### src/rtl/uart_apb_bridge_pkg.sv
// Shared register map, bit positions and FSM encoding for the UART APB bridge.
package uart_apb_pkg;

    localparam logic [3:0] ADDR_TXDATA = 4'h0;
    localparam logic [3:0] ADDR_RXDATA = 4'h4;
    localparam logic [3:0] ADDR_STATUS = 4'h8;
    localparam logic [3:0] ADDR_CTRL   = 4'hC;

    localparam int ST_TX_FULL  = 0;
    localparam int ST_RX_EMPTY = 1;
    localparam int ST_RX_FULL  = 2;
    localparam int ST_TO_ERR   = 3;

    localparam int CTRL_RX_IE = 0;
    localparam int CTRL_TX_IE = 1;
    localparam int CTRL_SRST  = 2;

    typedef enum logic [1:0] {IDLE, ACCESS, SRST} state_e;

endpackage

### src/rtl/uart_apb_bridge_if.sv
// APB3 bus bundle between the fabric (master) and the UART bridge (slave).
interface uart_apb_bridge_if;
    logic [31:0] PADDR;
    logic        PSELx;
    logic        PENABLE;
    logic        PWRITE;
    logic [31:0] PWDATA;
    logic [31:0] PRDATA;
    logic        PREADY;
    logic        PSLVERR;

    modport master (output PADDR, PSELx, PENABLE, PWRITE, PWDATA,
                    input  PRDATA, PREADY, PSLVERR);
    modport slave  (input  PADDR, PSELx, PENABLE, PWRITE, PWDATA,
                    output PRDATA, PREADY, PSLVERR);
endinterface

### src/rtl/uart_apb_bridge_wait_timer.sv
// Wait-state counter: counts stalled access cycles and flags when TIMEOUT is reached.
module uart_apb_wait_timer #(
    parameter int TIMEOUT = 16
) (
    input  logic clk_i,
    input  logic rst_ni,
    input  logic en_i,
    input  logic clr_i,
    output logic expired_o
);
    localparam int CW = $clog2(TIMEOUT + 1);

    logic [CW-1:0] cnt_q, cnt_d;

    assign expired_o = (cnt_q == CW'(TIMEOUT));

    always_comb begin
        cnt_d = cnt_q;
        if (clr_i)
            cnt_d = '0;
        else if (en_i && !expired_o)
            cnt_d = cnt_q + CW'(1);
    end

    always_ff @(posedge clk_i or negedge rst_ni) begin
        if (!rst_ni) cnt_q <= '0;
        else         cnt_q <= cnt_d;
    end
endmodule

### src/rtl/uart_apb_bridge.sv
// APB3 slave exposing UART TX/RX FIFOs, STATUS and CTRL, with wait-state timeout,
// interrupt and a timed soft-reset pulse for the UART core.
module uart_apb_bridge
    import uart_apb_pkg::*;
#(
    parameter int DATA_W      = 8,
    parameter int TIMEOUT     = 16,
    parameter int SRST_CYCLES = 4
) (
    input  logic              PCLK,
    input  logic              PRESETn,
    uart_apb_bridge_if.slave  apb,
    input  logic [DATA_W-1:0] rx_fifo_dataOut,
    input  logic              rx_fifo_Empty,
    input  logic              rx_fifo_Full,
    input  logic              tx_fifo_Full,
    output logic [DATA_W-1:0] tx_fifo_dataIn,
    output logic              tx_fifo_writeEn,
    output logic              rx_fifo_readEn,
    output logic              uart_rst,
    output logic              irq
);
    localparam int SW = (SRST_CYCLES > 1) ? $clog2(SRST_CYCLES) : 1;

    state_e        state_q, state_d;
    logic [SW-1:0] srst_cnt_q, srst_cnt_d;
    logic [1:0]    ctrl_q, ctrl_d;
    logic          to_err_q, to_err_d;

    logic [3:0] addr_off;
    logic acc, is_tx, is_rx, is_st, is_ct, err_acc, in_srst, fifo_rdy;
    logic rdy_norm, expired, acc_done, normal_cpl, timeout_cpl, srst_req;
    logic unused_bits;

    assign addr_off    = {apb.PADDR[3:2], 2'b00};
    assign acc         = apb.PSELx & apb.PENABLE;
    assign is_tx       = (addr_off == ADDR_TXDATA);
    assign is_rx       = (addr_off == ADDR_RXDATA);
    assign is_st       = (addr_off == ADDR_STATUS);
    assign is_ct       = (addr_off == ADDR_CTRL);
    assign err_acc     = (is_tx & ~apb.PWRITE) | (is_rx & apb.PWRITE);
    assign in_srst     = (state_q == SRST);
    // FIFO traffic is held off while the UART core is in soft reset
    assign fifo_rdy    = ~in_srst & (is_tx ? ~tx_fifo_Full : ~rx_fifo_Empty);
    assign rdy_norm    = err_acc | ~(is_tx | is_rx) | fifo_rdy;
    assign acc_done    = rdy_norm | expired;
    assign normal_cpl  = acc & rdy_norm & ~err_acc;
    assign timeout_cpl = acc & ~rdy_norm & expired;
    assign srst_req    = normal_cpl & apb.PWRITE & is_ct & apb.PWDATA[CTRL_SRST];
    assign unused_bits = ^{apb.PADDR[31:4], apb.PADDR[1:0], apb.PWDATA};

    uart_apb_wait_timer #(.TIMEOUT(TIMEOUT)) u_wait (
        .clk_i     (PCLK),
        .rst_ni    (PRESETn),
        .en_i      (acc & ~acc_done),
        .clr_i     (~apb.PSELx | (acc & acc_done)),
        .expired_o (expired)
    );

    always_ff @(posedge PCLK or negedge PRESETn) begin
        if (!PRESETn) begin
            state_q    <= IDLE;
            srst_cnt_q <= '0;
            ctrl_q     <= '0;
            to_err_q   <= 1'b0;
        end else begin
            state_q    <= state_d;
            srst_cnt_q <= srst_cnt_d;
            ctrl_q     <= ctrl_d;
            to_err_q   <= to_err_d;
        end
    end

    always_comb begin
        state_d    = IDLE;
        srst_cnt_d = srst_cnt_q;
        ctrl_d     = ctrl_q;
        to_err_d   = to_err_q;
        if (normal_cpl && apb.PWRITE && is_ct) begin
            ctrl_d[CTRL_RX_IE] = apb.PWDATA[CTRL_RX_IE];
            ctrl_d[CTRL_TX_IE] = apb.PWDATA[CTRL_TX_IE];
        end
        if (normal_cpl && apb.PWRITE && is_st && apb.PWDATA[ST_TO_ERR])
            to_err_d = 1'b0;
        // a timeout in the same cycle as a W1C keeps the error visible
        if (timeout_cpl)
            to_err_d = 1'b1;
        if (srst_req) begin
            state_d    = SRST;
            srst_cnt_d = SW'(SRST_CYCLES - 1);
        end else if (in_srst && srst_cnt_q != '0) begin
            state_d    = SRST;
            srst_cnt_d = srst_cnt_q - SW'(1);
        end else if (acc && !acc_done) begin
            state_d    = ACCESS;
        end
    end

    always_comb begin
        apb.PREADY      = 1'b0;
        apb.PSLVERR     = 1'b0;
        apb.PRDATA      = '0;
        tx_fifo_writeEn = 1'b0;
        rx_fifo_readEn  = 1'b0;
        tx_fifo_dataIn  = apb.PWDATA[DATA_W-1:0];
        uart_rst        = in_srst;
        irq             = (ctrl_q[CTRL_RX_IE] & ~rx_fifo_Empty) |
                          (ctrl_q[CTRL_TX_IE] & ~tx_fifo_Full);
        if (acc) begin
            apb.PREADY      = acc_done;
            apb.PSLVERR     = err_acc | timeout_cpl;
            tx_fifo_writeEn = normal_cpl & is_tx;
            rx_fifo_readEn  = normal_cpl & is_rx;
            if (!apb.PWRITE) begin
                case (addr_off)
                    ADDR_RXDATA: if (fifo_rdy) apb.PRDATA = 32'(rx_fifo_dataOut);
                    ADDR_STATUS: begin
                        apb.PRDATA[ST_TX_FULL]  = tx_fifo_Full;
                        apb.PRDATA[ST_RX_EMPTY] = rx_fifo_Empty;
                        apb.PRDATA[ST_RX_FULL]  = rx_fifo_Full;
                        apb.PRDATA[ST_TO_ERR]   = to_err_q;
                    end
                    ADDR_CTRL: begin
                        apb.PRDATA[CTRL_RX_IE] = ctrl_q[CTRL_RX_IE];
                        apb.PRDATA[CTRL_TX_IE] = ctrl_q[CTRL_TX_IE];
                    end
                    default: ;
                endcase
            end
        end
    end
endmodule

### src/flat_wrapper.sv
// flat-port wrapper written by rule: the top's interface ports become plain ports
module uart_apb_bridge_flat import uart_apb_pkg::*;
#(
    parameter int DATA_W      = 8,
    parameter int TIMEOUT     = 16,
    parameter int SRST_CYCLES = 4
)
  (PCLK, PRESETn, rx_fifo_dataOut, rx_fifo_Empty, rx_fifo_Full, tx_fifo_Full, tx_fifo_dataIn, tx_fifo_writeEn, rx_fifo_readEn, uart_rst, irq, apb_PADDR, apb_PSELx, apb_PENABLE, apb_PWRITE, apb_PWDATA, apb_PRDATA, apb_PREADY, apb_PSLVERR);
  uart_apb_bridge_if apb_i ();
  input  logic PCLK;
  input  logic PRESETn;
  input  logic [DATA_W-1:0] rx_fifo_dataOut;
  input  logic rx_fifo_Empty;
  input  logic rx_fifo_Full;
  input  logic tx_fifo_Full;
  output logic [DATA_W-1:0] tx_fifo_dataIn;
  output logic tx_fifo_writeEn;
  output logic rx_fifo_readEn;
  output logic uart_rst;
  output logic irq;
  input wire logic [$bits(apb_i.PADDR)-1:0] apb_PADDR;
  input wire logic [$bits(apb_i.PSELx)-1:0] apb_PSELx;
  input wire logic [$bits(apb_i.PENABLE)-1:0] apb_PENABLE;
  input wire logic [$bits(apb_i.PWRITE)-1:0] apb_PWRITE;
  input wire logic [$bits(apb_i.PWDATA)-1:0] apb_PWDATA;
  output wire logic [$bits(apb_i.PRDATA)-1:0] apb_PRDATA;
  output wire logic [$bits(apb_i.PREADY)-1:0] apb_PREADY;
  output wire logic [$bits(apb_i.PSLVERR)-1:0] apb_PSLVERR;
  assign apb_i.PADDR = apb_PADDR;
  assign apb_i.PSELx = apb_PSELx;
  assign apb_i.PENABLE = apb_PENABLE;
  assign apb_i.PWRITE = apb_PWRITE;
  assign apb_i.PWDATA = apb_PWDATA;
  assign apb_PRDATA = apb_i.PRDATA;
  assign apb_PREADY = apb_i.PREADY;
  assign apb_PSLVERR = apb_i.PSLVERR;
  uart_apb_bridge #(.DATA_W(DATA_W), .TIMEOUT(TIMEOUT), .SRST_CYCLES(SRST_CYCLES)) u_core (.PCLK(PCLK), .PRESETn(PRESETn), .apb(apb_i), .rx_fifo_dataOut(rx_fifo_dataOut), .rx_fifo_Empty(rx_fifo_Empty), .rx_fifo_Full(rx_fifo_Full), .tx_fifo_Full(tx_fifo_Full), .tx_fifo_dataIn(tx_fifo_dataIn), .tx_fifo_writeEn(tx_fifo_writeEn), .rx_fifo_readEn(rx_fifo_readEn), .uart_rst(uart_rst), .irq(irq));
endmodule
### config.mk
export PLATFORM = ihp-sg13g2
export DESIGN_NAME = uart_apb_bridge_flat
export DESIGN_NICKNAME = d
export VERILOG_FILES = /design/src/rtl/uart_apb_bridge_pkg.sv /design/src/rtl/uart_apb_bridge_if.sv /design/src/rtl/uart_apb_bridge_wait_timer.sv /design/src/rtl/uart_apb_bridge.sv /design/src/flat_wrapper.sv
export SDC_FILE = /design/constraint.sdc
export NUM_CORES = 1
export LEC_CHECK = 0
export ABC_AREA = 1
export BUFFER_PORTS_ARGS = -buffer_cell sg13g2_buf_2
export CORE_ASPECT_RATIO = 0.8
export CORE_MARGIN = 25
export CORE_UTILIZATION = 36
export DETAILED_ROUTE_END_ITERATION = 7
export GPL_TIMING_DRIVEN = 1
export PLACE_DENSITY = 0.83
export SETUP_SLACK_MARGIN = 0.15
export SKIP_LAST_GASP = 1
export SYNTH_ARGS = -nofsm -noshare
export SYNTH_HDL_FRONTEND = slang
export SYNTH_SLANG_ARGS = --single-unit
### constraint.sdc
create_clock -name PCLK -period 1 [get_ports PCLK]
set_input_delay 0.2 -clock PCLK [delete_from_list [all_inputs] [get_ports PCLK]]
set_output_delay 0.2 -clock PCLK [all_outputs]
set_load 0.05 [all_outputs]
# After elaboration in Yosys (flattened, before gate mapping)
# Index checks and enable logic that the tools add are counted.
# word_totals
n_memories,0
mem_bits_ro,0
mem_bits_rw,0
latch_bits,0
reg_bits,12
input_bits,80
output_inout_bits,46
# classes
n_bitwise,34
shifts,0
n_eq_ne,5
multipliers,0
div_mod_pow,0
addsub,2
n_mux,20
n_reduce_logical,14
order_cmp,0
# op_table
cell,n
$mux 32,2
$and 1x1->1,17
$mux 5,2
$not 1->1,9
$mux 1,8
$mux 2,4
$mux 8,1
$or 1x1->1,8
$reduce_bool 2->1,4
$logic_and 1x1->1,7
$eq 2x2->1 const B,3
$pmux 2 s3,1
$add 5x1->5 const B,1
$eq 5x5->1 const B,1
$logic_not 4->1,1
$mux 4,1
$pmux 2 s2,1
$eq 2x1->1 const B,1
$logic_not 1->1,2
$sub 2x1->2 const B,1

# Depth between registers and ports, before layout
# Gate-level depths: netlist of run 1.
# depth
ltp_word,12
ltp_mapped,9
depth_no_buf,9

# By module
# Synthesis of run 1 repeated with hierarchy kept, for this count alone.
# unflattened
hier_cells,146
area_unflattened_um2,1718.2
# modules_own_cells
module,cells_each,seq_area_each_um2,n_inst,area_each_um2
uart_apb_bridge,117,342.9,1,1259.1
uart_apb_wait_timer,29,244.9,1,459.0

# Worst setup path after synthesis of run 1
# OpenSTA, ideal clock, no wires.
# synth_timing
path_kind,flip-flop to output port
start,register u_core.state_q[1]
end,output port apb_PSLVERR
path_slack_ns,-0.283
path_stages_with_launch,9
path_buffers,0
arrival_time_ns,1.083
cell_sequence,dfrbpq_1 > inv_1 > nor2_2 > inv_2 > nand2_1 > nor2b_1 > nor2_2 > nand3_1 > a21oi_1
# synth_via
elab_chain_len,9
# synth_rtl
element,line,source
start: declaration,uart_apb_bridge.sv:25,"state_e state_q, state_d;"
start signal: assignment,uart_apb_bridge.sv:67,state_q <= state_d;
$eq 2x2->1,uart_apb_bridge.sv:42,assign in_srst = (state_q == SRST);
net uart_rst,flat_wrapper.sv:19,output logic uart_rst;
$not 1->1,uart_apb_bridge.sv:44,assign fifo_rdy = ~in_srst & (is_tx ? ~tx_fifo_Full : ~rx_fifo_Empty);
$and 1x1->1,uart_apb_bridge.sv:44,
$or 1x1->1,uart_apb_bridge.sv:45,assign rdy_norm = err_acc | ~(is_tx | is_rx) | fifo_rdy;
$not 1->1,uart_apb_bridge.sv:48,assign timeout_cpl = acc & ~rdy_norm & expired;
$and 1x1->1 (2 in series),uart_apb_bridge.sv:48,
$or 1x1->1,uart_apb_bridge.sv:111,apb.PSLVERR = err_acc | timeout_cpl;
$mux 1,uart_apb_bridge.sv:109,if (acc) begin
end: declaration,flat_wrapper.sv:28,output wire logic [$bits(apb_i.PSLVERR)-1:0] apb_PSLVERR;
# The timed path passes the listed nets, and every way through them passes these cells.

# Worst setup path after layout of run 1
# layout_timing
start,register u_core.state_q[1]
end,register u_core.to_err_q
# layout_via
elab_chain_len,10
# layout_rtl
element,line,source
$eq 2x2->1 *,uart_apb_bridge.sv:42,
$not 1->1 *,uart_apb_bridge.sv:44,
$and 1x1->1 *,uart_apb_bridge.sv:44,
$or 1x1->1 *,uart_apb_bridge.sv:45,
$and 1x1->1 (2 in series),uart_apb_bridge.sv:47,assign normal_cpl = acc & rdy_norm & ~err_acc;
$logic_and 1x1->1 (3 in series),uart_apb_bridge.sv:83,if (normal_cpl && apb.PWRITE && is_st && apb.PWDATA[ST_TO_ERR])
$reduce_bool 2->1 (no source line),-,
end signal: assignment,uart_apb_bridge.sv:70,to_err_q <= to_err_d;
end: declaration,uart_apb_bridge.sv:28,"logic to_err_q, to_err_d;"
# Every way passes the cells marked *; elsewhere a longest branch is shown, timed or not.
# A chain may end at the register's enable or synchronous reset.

==> summary.txt, run 1 <==
Worst setup path
  – CP Cell Sequence: inv_2 > nor2_2 > inv_2 > nand2_2 > nor2b_2 > nor2_2 > nand3_1 > buf_2 > buf_1 > buf_2 > buf_1 > buf_1 > buf_1 > buf_1 > nand2_1
  – Worst path max stage delay: 0.19 ns
  – Critical path startpoint category: flip-flop
  – CP Max Fanout: 3
  – CP bufs+invs: 9
  – Critical Path RT: 1.06 ns
  – FF-to-FF setup slack: -0.27 ns
  – Data arrival time of the critical path: 1.34 ns
  – Worst reg2reg startpoint: u_core.state_q[1]
  – Worst setup path category: reg2reg
  – CP Launch Point: u_core.state_q[1]
  – Critical R2R Capture: u_core.to_err_q
  – Critical path depth: 15
  – Critical path's slowest cell: dfrbpq_1
  – CP dominant cell by count: buf_1
  – CP endpoint kind: flip-flop
  – Worst-case reg-to-reg path depth: 15
  – CP Capture Point: u_core.to_err_q
  – Top Family by Delay on Critical Path: buffers and inverters

Floorplan
  – Width of the die: 128 um
  – Core Box Area: 4670 sq um
  – Floorplan row count: 16
  – Die area: 14400 sq um
  – Top Ports: 126
  – Die H: 112 um
  – Initial core utilization: 0.375
  – N_taps: 0

STA
  – Worst slew pin tran: 0.221 ns
  – Period utilization: 1.27
  – Final WS setup: -0.275 ns
  – Max-fanout violation count: 0
  – Final Max Tran Viols: 0
  – RSZ-0062 raised after global routing: true
  – Final setup vio count: 21
  – Fin crit period: 1.27 ns
  – Final hold slack: 0.212 ns
  – Setup TNS: -4.20 ns
  – Skew final: 0.00614 ns
  – Fmax: 784 MHz
  – Worst slew margin: 0.912
  – Final Hold Fails: 0

Cells and area
  – Share of cells above drive strength 1: 0.405
  – Multi-input logic area: 905 sq um
  – Synth-to-layout area growth: 60.8%
  – Final Cell Area: 2820 sq um
  – Total Nets Final: 319
  – # fillers: 241
  – Antenna cells: 0
  – Register area: 590 sq um

Global route
  – Initial antenna violation count: 0
  – Largest net degree at the start of global routing: 9
  – Gr ovfl total: 0
  – Total track usage: 0.0535
  – First-pass GRT wire length: 8170 um
  – Number of global-route vias before repair: 1110

Power and ir drop
  – Total power: 1.35 mW
  – Psw: 386 uW
  – Gate power share: 0.297
  – Sw frac: 0.287
  – Pwr Density: 477 nW/um^2
  – Clock Power Share: 0.155
  – Sequential power share: 0.548
  – Leak: 142 nW
  – Peak VDD IR: 2.83 mV
  – Internal power: 959 uW

Clocking
  – Latest clock arrival within the worst-skew pair: 0.17 ns
  – Longest Clk Path Bufs: 2
  – CTS tree: done
  – Root buf cell: buf_4
  – Clock sink count: 12
  – Cts bufs inserted: 3
  – Clk slew on worst S/H paths: 0.05 ns
  – H-tree depth: 1

Status
  – Status: finished with violations
  – Failing checks: negative setup slack

Detailed routing
  – Vias/cell: 5.06
  – DR iter-0 viols: 117
  – 1st-pass router iterations: 4
  – Via Count: 1199
  – Routed WL per cell: 24.6 um
  – Routed WL: 5820 um
  – Antenna-violating nets left: 0
  – Post-route DRC violation count: 0

Placement
  – Final Wtd Congestion: 0.506
  – HPWL after DPL: 4120 um
  – Port Buffers: 39
  – Placement Setup Slack: -0.200 ns
  – Post-DP Area: 2370 sq um

Logic synthesis
  – Synth unique cells: 23
  – Post-synth top cells: buf_1, nand2_1, inv_1
  – Post-synth top area share: 0.335
  – Synth Instances: 153
  – Cell with the most instances after synthesis: buf_1
  – Register area share after synthesis: 0.335
  – Avg Cell Area, Syn: 11.5 sq um
  – Dominant cells by area after synthesis: dfrbpq_1, buf_1, nand2_1
  – Seq cells post-synth: 12
  – Post-Syn Area: 1750 sq um
  – Top_reg_cell synth: dfrbpq_1
  – Synth warn: 1
  – Biggest area consumer among synthesized cells: dfrbpq_1

Min path
  – Worst hold-check path type: in2reg

Job
  – Max Cap Violations: 0
==> power by group through the flow <==
stage / clock network, mW / logic (mW) / registers, mW
3_5_place_dp: 0 / 0.334 / 0.742
4_1_cts: 0.212 / 0.369 / 0.734
5_1_grt: 0.229 / 0.432 / 0.740
3_3_place_gp: 0 / 0.328 / 0.741
6_report: 0.209 / 0.399 / 0.737
2_1_floorplan: 0 / 0.263 / 0.736
==> metrics by stage <==
| step | instances | utilization |
|---|---|---|
| global route | 237 | 0.604 |
| global placement | 217 | 0.507 |
| CTS | 231 | 0.587 |
| finish | 237 | 0.604 |
| floorplan | 176 | - |
| detailed placement | 217 | 0.507 |
==> worst min path at each step <==
stage | end | cells after the start | start
after floorplan | u_core.to_err_q | 2 | u_core.to_err_q
after global placement | u_core.u_wait.cnt_q[2] | 2 | u_core.u_wait.cnt_q[2]
after detailed placement | u_core.u_wait.cnt_q[2] | 2 | u_core.u_wait.cnt_q[2]
after CTS | u_core.ctrl_q[1] | 3 | apb_PWDATA[1]
after global routing | u_core.ctrl_q[1] | 3 | apb_PWDATA[1]
final | u_core.ctrl_q[1] | 3 | apb_PWDATA[1]
==> logic make-up (layout without fill, tap and decap cells) <==
kind of cell,after synthesis,count (layout),synth area share
DFF,12,12,0.335
other,1,24,0.00414
buffers and inverters,50,111,0.198
and+or+nand+nor,71,71,0.358
xor gates and xnor gates,1,1,0.00827
AOI/OAI and AO/OA,18,18,0.0971
==> layout by cell type, fill, tap and decap left out <==
master and instances:
nand2b_1 2, nor2b_2 2, buf_4 5, nor2_1 6, nor3_1 1, nand2b_2 1, nand4_1 2, dfrbpq_2 1
dfrbpq_1 11, inv_1 11, buf_8 16, and2_1 1, inv_4 3, nand2_1 19, xnor2_1 1, a21oi_2 4
tielo 24, buf_2 32, nand3_1 6, a22oi_1 4, o21ai_1 8, or2_1 1, nor2_2 9, nand2_2 12
nor3_2 6, buf_1 40, a21oi_1 2, nor2b_1 2, inv_2 4, and2_2 1
==> state kept, by name, indices dropped and copies added, names as in the netlist <==
signal               count
u_core.state_q           2
u_core.ctrl_q            2
u_core.srst_cnt_q        2
u_core.to_err_q          1
u_core.u_wait.cnt_q      5
==> area by class of cell <==
| type | instances | area share |
|---|---|---|
| Sequential cell | 12 | 0.209 |
| Inverter | 18 | 0.0431 |
| Clock buffer | 3 | 0.0154 |
| Multi-Input combinational cell | 90 | 0.321 |
| Timing Repair Buffer | 90 | 0.350 |
| Tie cell | 24 | 0.0617 |
==> worst reg2reg max path, stage delays in order (launching register included) <==
cell and delay (ns):
dfrbpq_1 0.19, inv_2 0.03, nor2_2 0.07, inv_2 0.04, nand2_2 0.04, nor2b_2 0.03, nor2_2 0.10, nand3_1 0.13
buf_2 0.11, buf_1 0.06, buf_2 0.07, buf_1 0.07, buf_1 0.07, buf_1 0.07, buf_1 0.06, nand2_1 0.03
==> timing repair <==
action / in CTS / in global routing
hold buffers: 0 / 0
gates resized for setup: 38 / 10
pin swaps: 8 / 11
setup buffers: 11 / 6
setup endpoints to repair: 26 / 26
==> layer usage <==
| metal | up-vias | GRT usage | wire (um) |
|---|---|---|---|
| Metal1 | 606 | - | - |
| Metal2 | 540 | 0.159 | 3560 |
| Metal3 | 53 | 0.0661 | 1840 |
| Metal4 | 0 | 0 | 415 |
| Metal5 | - | 0 | 0 |
No activity file was read; power rests on OpenSTA's default activity.
==> inputs of run 2 (changes only) <==
ABC_AREA = not set   (was 1)
CORE_ASPECT_RATIO = not set   (was 0.8)
PLACE_DENSITY = 0.84   (was 0.83)
==> run 2 against run 1 <==
Compared with the run above:
- the run still ends with negative setup slack unresolved
- global-route usage fell by 0.69 points
- cell area fell by 10%
- maximum frequency rose by 5.4%
- routed wire length fell by 15%
- synthesized cell count fell by 12%
- flip-flop and latch count did not move
- die area fell by 2.7%
- final cell count fell by 15%
- clock skew fell by 0.00074 ns
==> summary.txt, run 2 <==
Status
  – Failing checks: negative setup slack
  – Status: finished with violations

STA
  – Final Hold Fails: 0
  – Skew final: 0.00540 ns
  – Final setup vio count: 16
  – Max-fanout violation count: 0
  – Fin crit period: 1.21 ns
  – Worst slew margin: 0.930
  – Final Max Tran Viols: 0
  – RSZ-0062 raised after global routing: true
  – Final WS setup: -0.209 ns
  – Period utilization: 1.21
  – Fmax: 827 MHz
  – Worst slew pin tran: 0.176 ns

Power and ir drop
  – Peak VDD IR: 4.40 mV
  – Leak: 132 nW
  – Pwr Density: 511 nW/um^2

Clocking
  – Longest Clk Path Bufs: 2
  – CTS tree: done
  – Root buf cell: buf_2
  – Cts hold-fix bufs: 0
  – Cts bufs inserted: 3
  – Clock sink count: 12
  – Latest clock arrival within the worst-skew pair: 0.17 ns
  – H-tree depth: 1
  – Clk slew on worst S/H paths: 0.06 ns

Worst setup path
  – Data arrival time of the critical path: 1.01 ns
  – Critical path's slowest cell: dfrbpq_1
  – CP Cell Sequence: nand2b_2 > buf_1 > nand3_1 > nand3_1 > and2_2 > buf_8
  – Critical path startpoint category: flip-flop
  – FF-to-FF setup slack: -0.09 ns
  – CP endpoint kind: output pin
  – Top Family by Delay on Critical Path: simple AND/OR/NAND/NOR gates
  – CP Max Fanout: 3
  – Worst path max stage delay: 0.18 ns
  – Critical Path RT: 0.80 ns
  – CP dominant cell by count: nand3_1
  – CP bufs+invs: 2
  – Worst setup path category: reg2out

Cells and area
  – Max reg flops: 5
  – Synth-to-layout area growth: 50.1%
  – Final design utilization: 0.581
  – Antenna cells: 0
  – Most frequent cells in the layout: buf_2, buf_1, tielo
  – Reg with most FFs: u_core.u_wait.cnt_q
  – Total Nets Final: 284
  – Share of cells above drive strength 1: 0.322

Logic synthesis
  – Biggest area consumer among synthesized cells: dfrbpq_1
  – Post-synth top cells: buf_1, nand2_1, dfrbpq_1
  – Dominant cells by area after synthesis: dfrbpq_1, buf_1, nand2_1
  – Register area share after synthesis: 0.349
  – Post-synth top area share: 0.349
  – Synth warn: 1
  – Synth Instances: 135
  – Synth unique cells: 30
  – Cell with the most instances after synthesis: buf_1
  – Avg Cell Area, Syn: 12.5 sq um
  – Seq cells post-synth: 12
  – Post-Syn Area: 1680 sq um
  – Top_reg_cell synth: dfrbpq_1

Global route
  – Gr ovfl total: 0
  – First-pass GRT wire length: 6960 um
  – Largest net degree at the start of global routing: 9
  – Number of global-route vias before repair: 1012
  – Initial antenna violation count: 0
  – Total track usage: 0.0466

Floorplan
  – Die area: 14000 sq um
  – Die H: 118 um
  – Top Ports: 126
  – Core Box Area: 4350 sq um
  – N_taps: 0
  – Width of the die: 118 um
  – Floorplan row count: 17
  – Initial core utilization: 0.387

Detailed routing
  – Wl on Metal2: 2800 um
  – Antenna-violating nets left: 0
  – Vias/cell: 4.97
  – 1st-pass router iterations: 4
  – Post-route DRC violation count: 0
  – DR iter-0 viols: 60
  – Wire length on Metal4: 111 um
  – Via Count: 1004
  – Routed WL per cell: 24.5 um
  – Metal3 routed WL: 2040 um
  – Routed WL: 4950 um

Placement
  – Port Buffers: 39
  – Final Wtd Congestion: 0.544
  – HPWL after DPL: 4180 um
  – Placement Setup Slack: -0.161 ns

Min path
  – Worst hold-check path type: in2reg

Job
  – Max Cap Violations: 0
-- run 2: through the flow --
step	std cells	hold WS, ns	cell area [sq um]	total power, mW	setup TNS [ns]
2_1_floorplan	158	0.266	1920	1.05	-1.15
3_3_place_gp	196	0.283	2220	1.10	-1.16
3_5_place_dp	196	0.284	2220	1.11	-1.49
4_1_cts	201	0.195	2520	1.29	-2.04
5_1_grt	202	0.189	2530	1.35	-3.70
6_report	202	0.202	2530	1.29	-2.25
-- run 2: worst paths after layout --
check	from	endpoint	cells after the start
max	u_core.state_q[0]	apb_PREADY	6
min	apb_PWDATA[0]	u_core.ctrl_q[0]	3
max reg2reg	u_core.state_q[0]	u_core.u_wait.cnt_q[1]	9
min reg2reg	u_core.to_err_q	u_core.to_err_q	2
max in group asynchronous	PRESETn	u_core.ctrl_q[1]	2
min in group asynchronous	PRESETn	u_core.u_wait.cnt_q[4]	1
-- run 2: logic make-up after synthesis --
family	share of synthesized area
other	0.00431
flip-flops	0.349
AND/OR/NAND/NOR	0.339
AO/OA/AOI/OAI	0.0937
XOR/XNOR	0.00862
buffers and inverters	0.194
multiplexers	0.0108
-- run 2: area by class of cell --
cell class,instances,area (sq um)
inverters,10,61.7
flip-flops and latches,12,588
repair buffers,75,860
fillers,248,1820
multi-input cells,78,816
tie cells,24,174
clock buffers,3,27.2
-- run 2: timing repair --
| action | in CTS | in global routing |
|---|---|---|
| resized for setup | 35 | 0 |
| hold endpoints to repair | 0 | 0 |
| pin swaps | 11 | 4 |
| endpoints found under the setup margin | 21 | 21 |
| setup buffers | 2 | 1 |
-- run 2: per-layer routing --
metal / track usage / vias to the layer above / part of all wire
Metal1: - / 541 / -
Metal3: 0.0717 / 25 / 0.41
Metal4: 0 / 0 / 0.022
Metal5: 0 / - / 0
Metal2: 0.120 / 438 / 0.57
-- run 2: power by group --
| group | switching, mW | internal [mW] | total (mW) |
|---|---|---|---|
| clock network | 0.0920 | 0.0600 | 0.152 |
| logic | 0.239 | 0.135 | 0.373 |
| registers | 0.0325 | 0.733 | 0.765 |
| total | 0.363 | 0.928 | 1.29 |
-- run 2: worst reg2reg max path: stages, from the launching register on --
cell,delay (ns)
dfrbpq_1,0.18
nand2b_2,0.09
buf_1,0.10
nand3_1,0.16
buf_1,0.10
buf_1,0.06
buf_1,0.07
buf_2,0.08
nand4_1,0.05
nand3_1,0.08
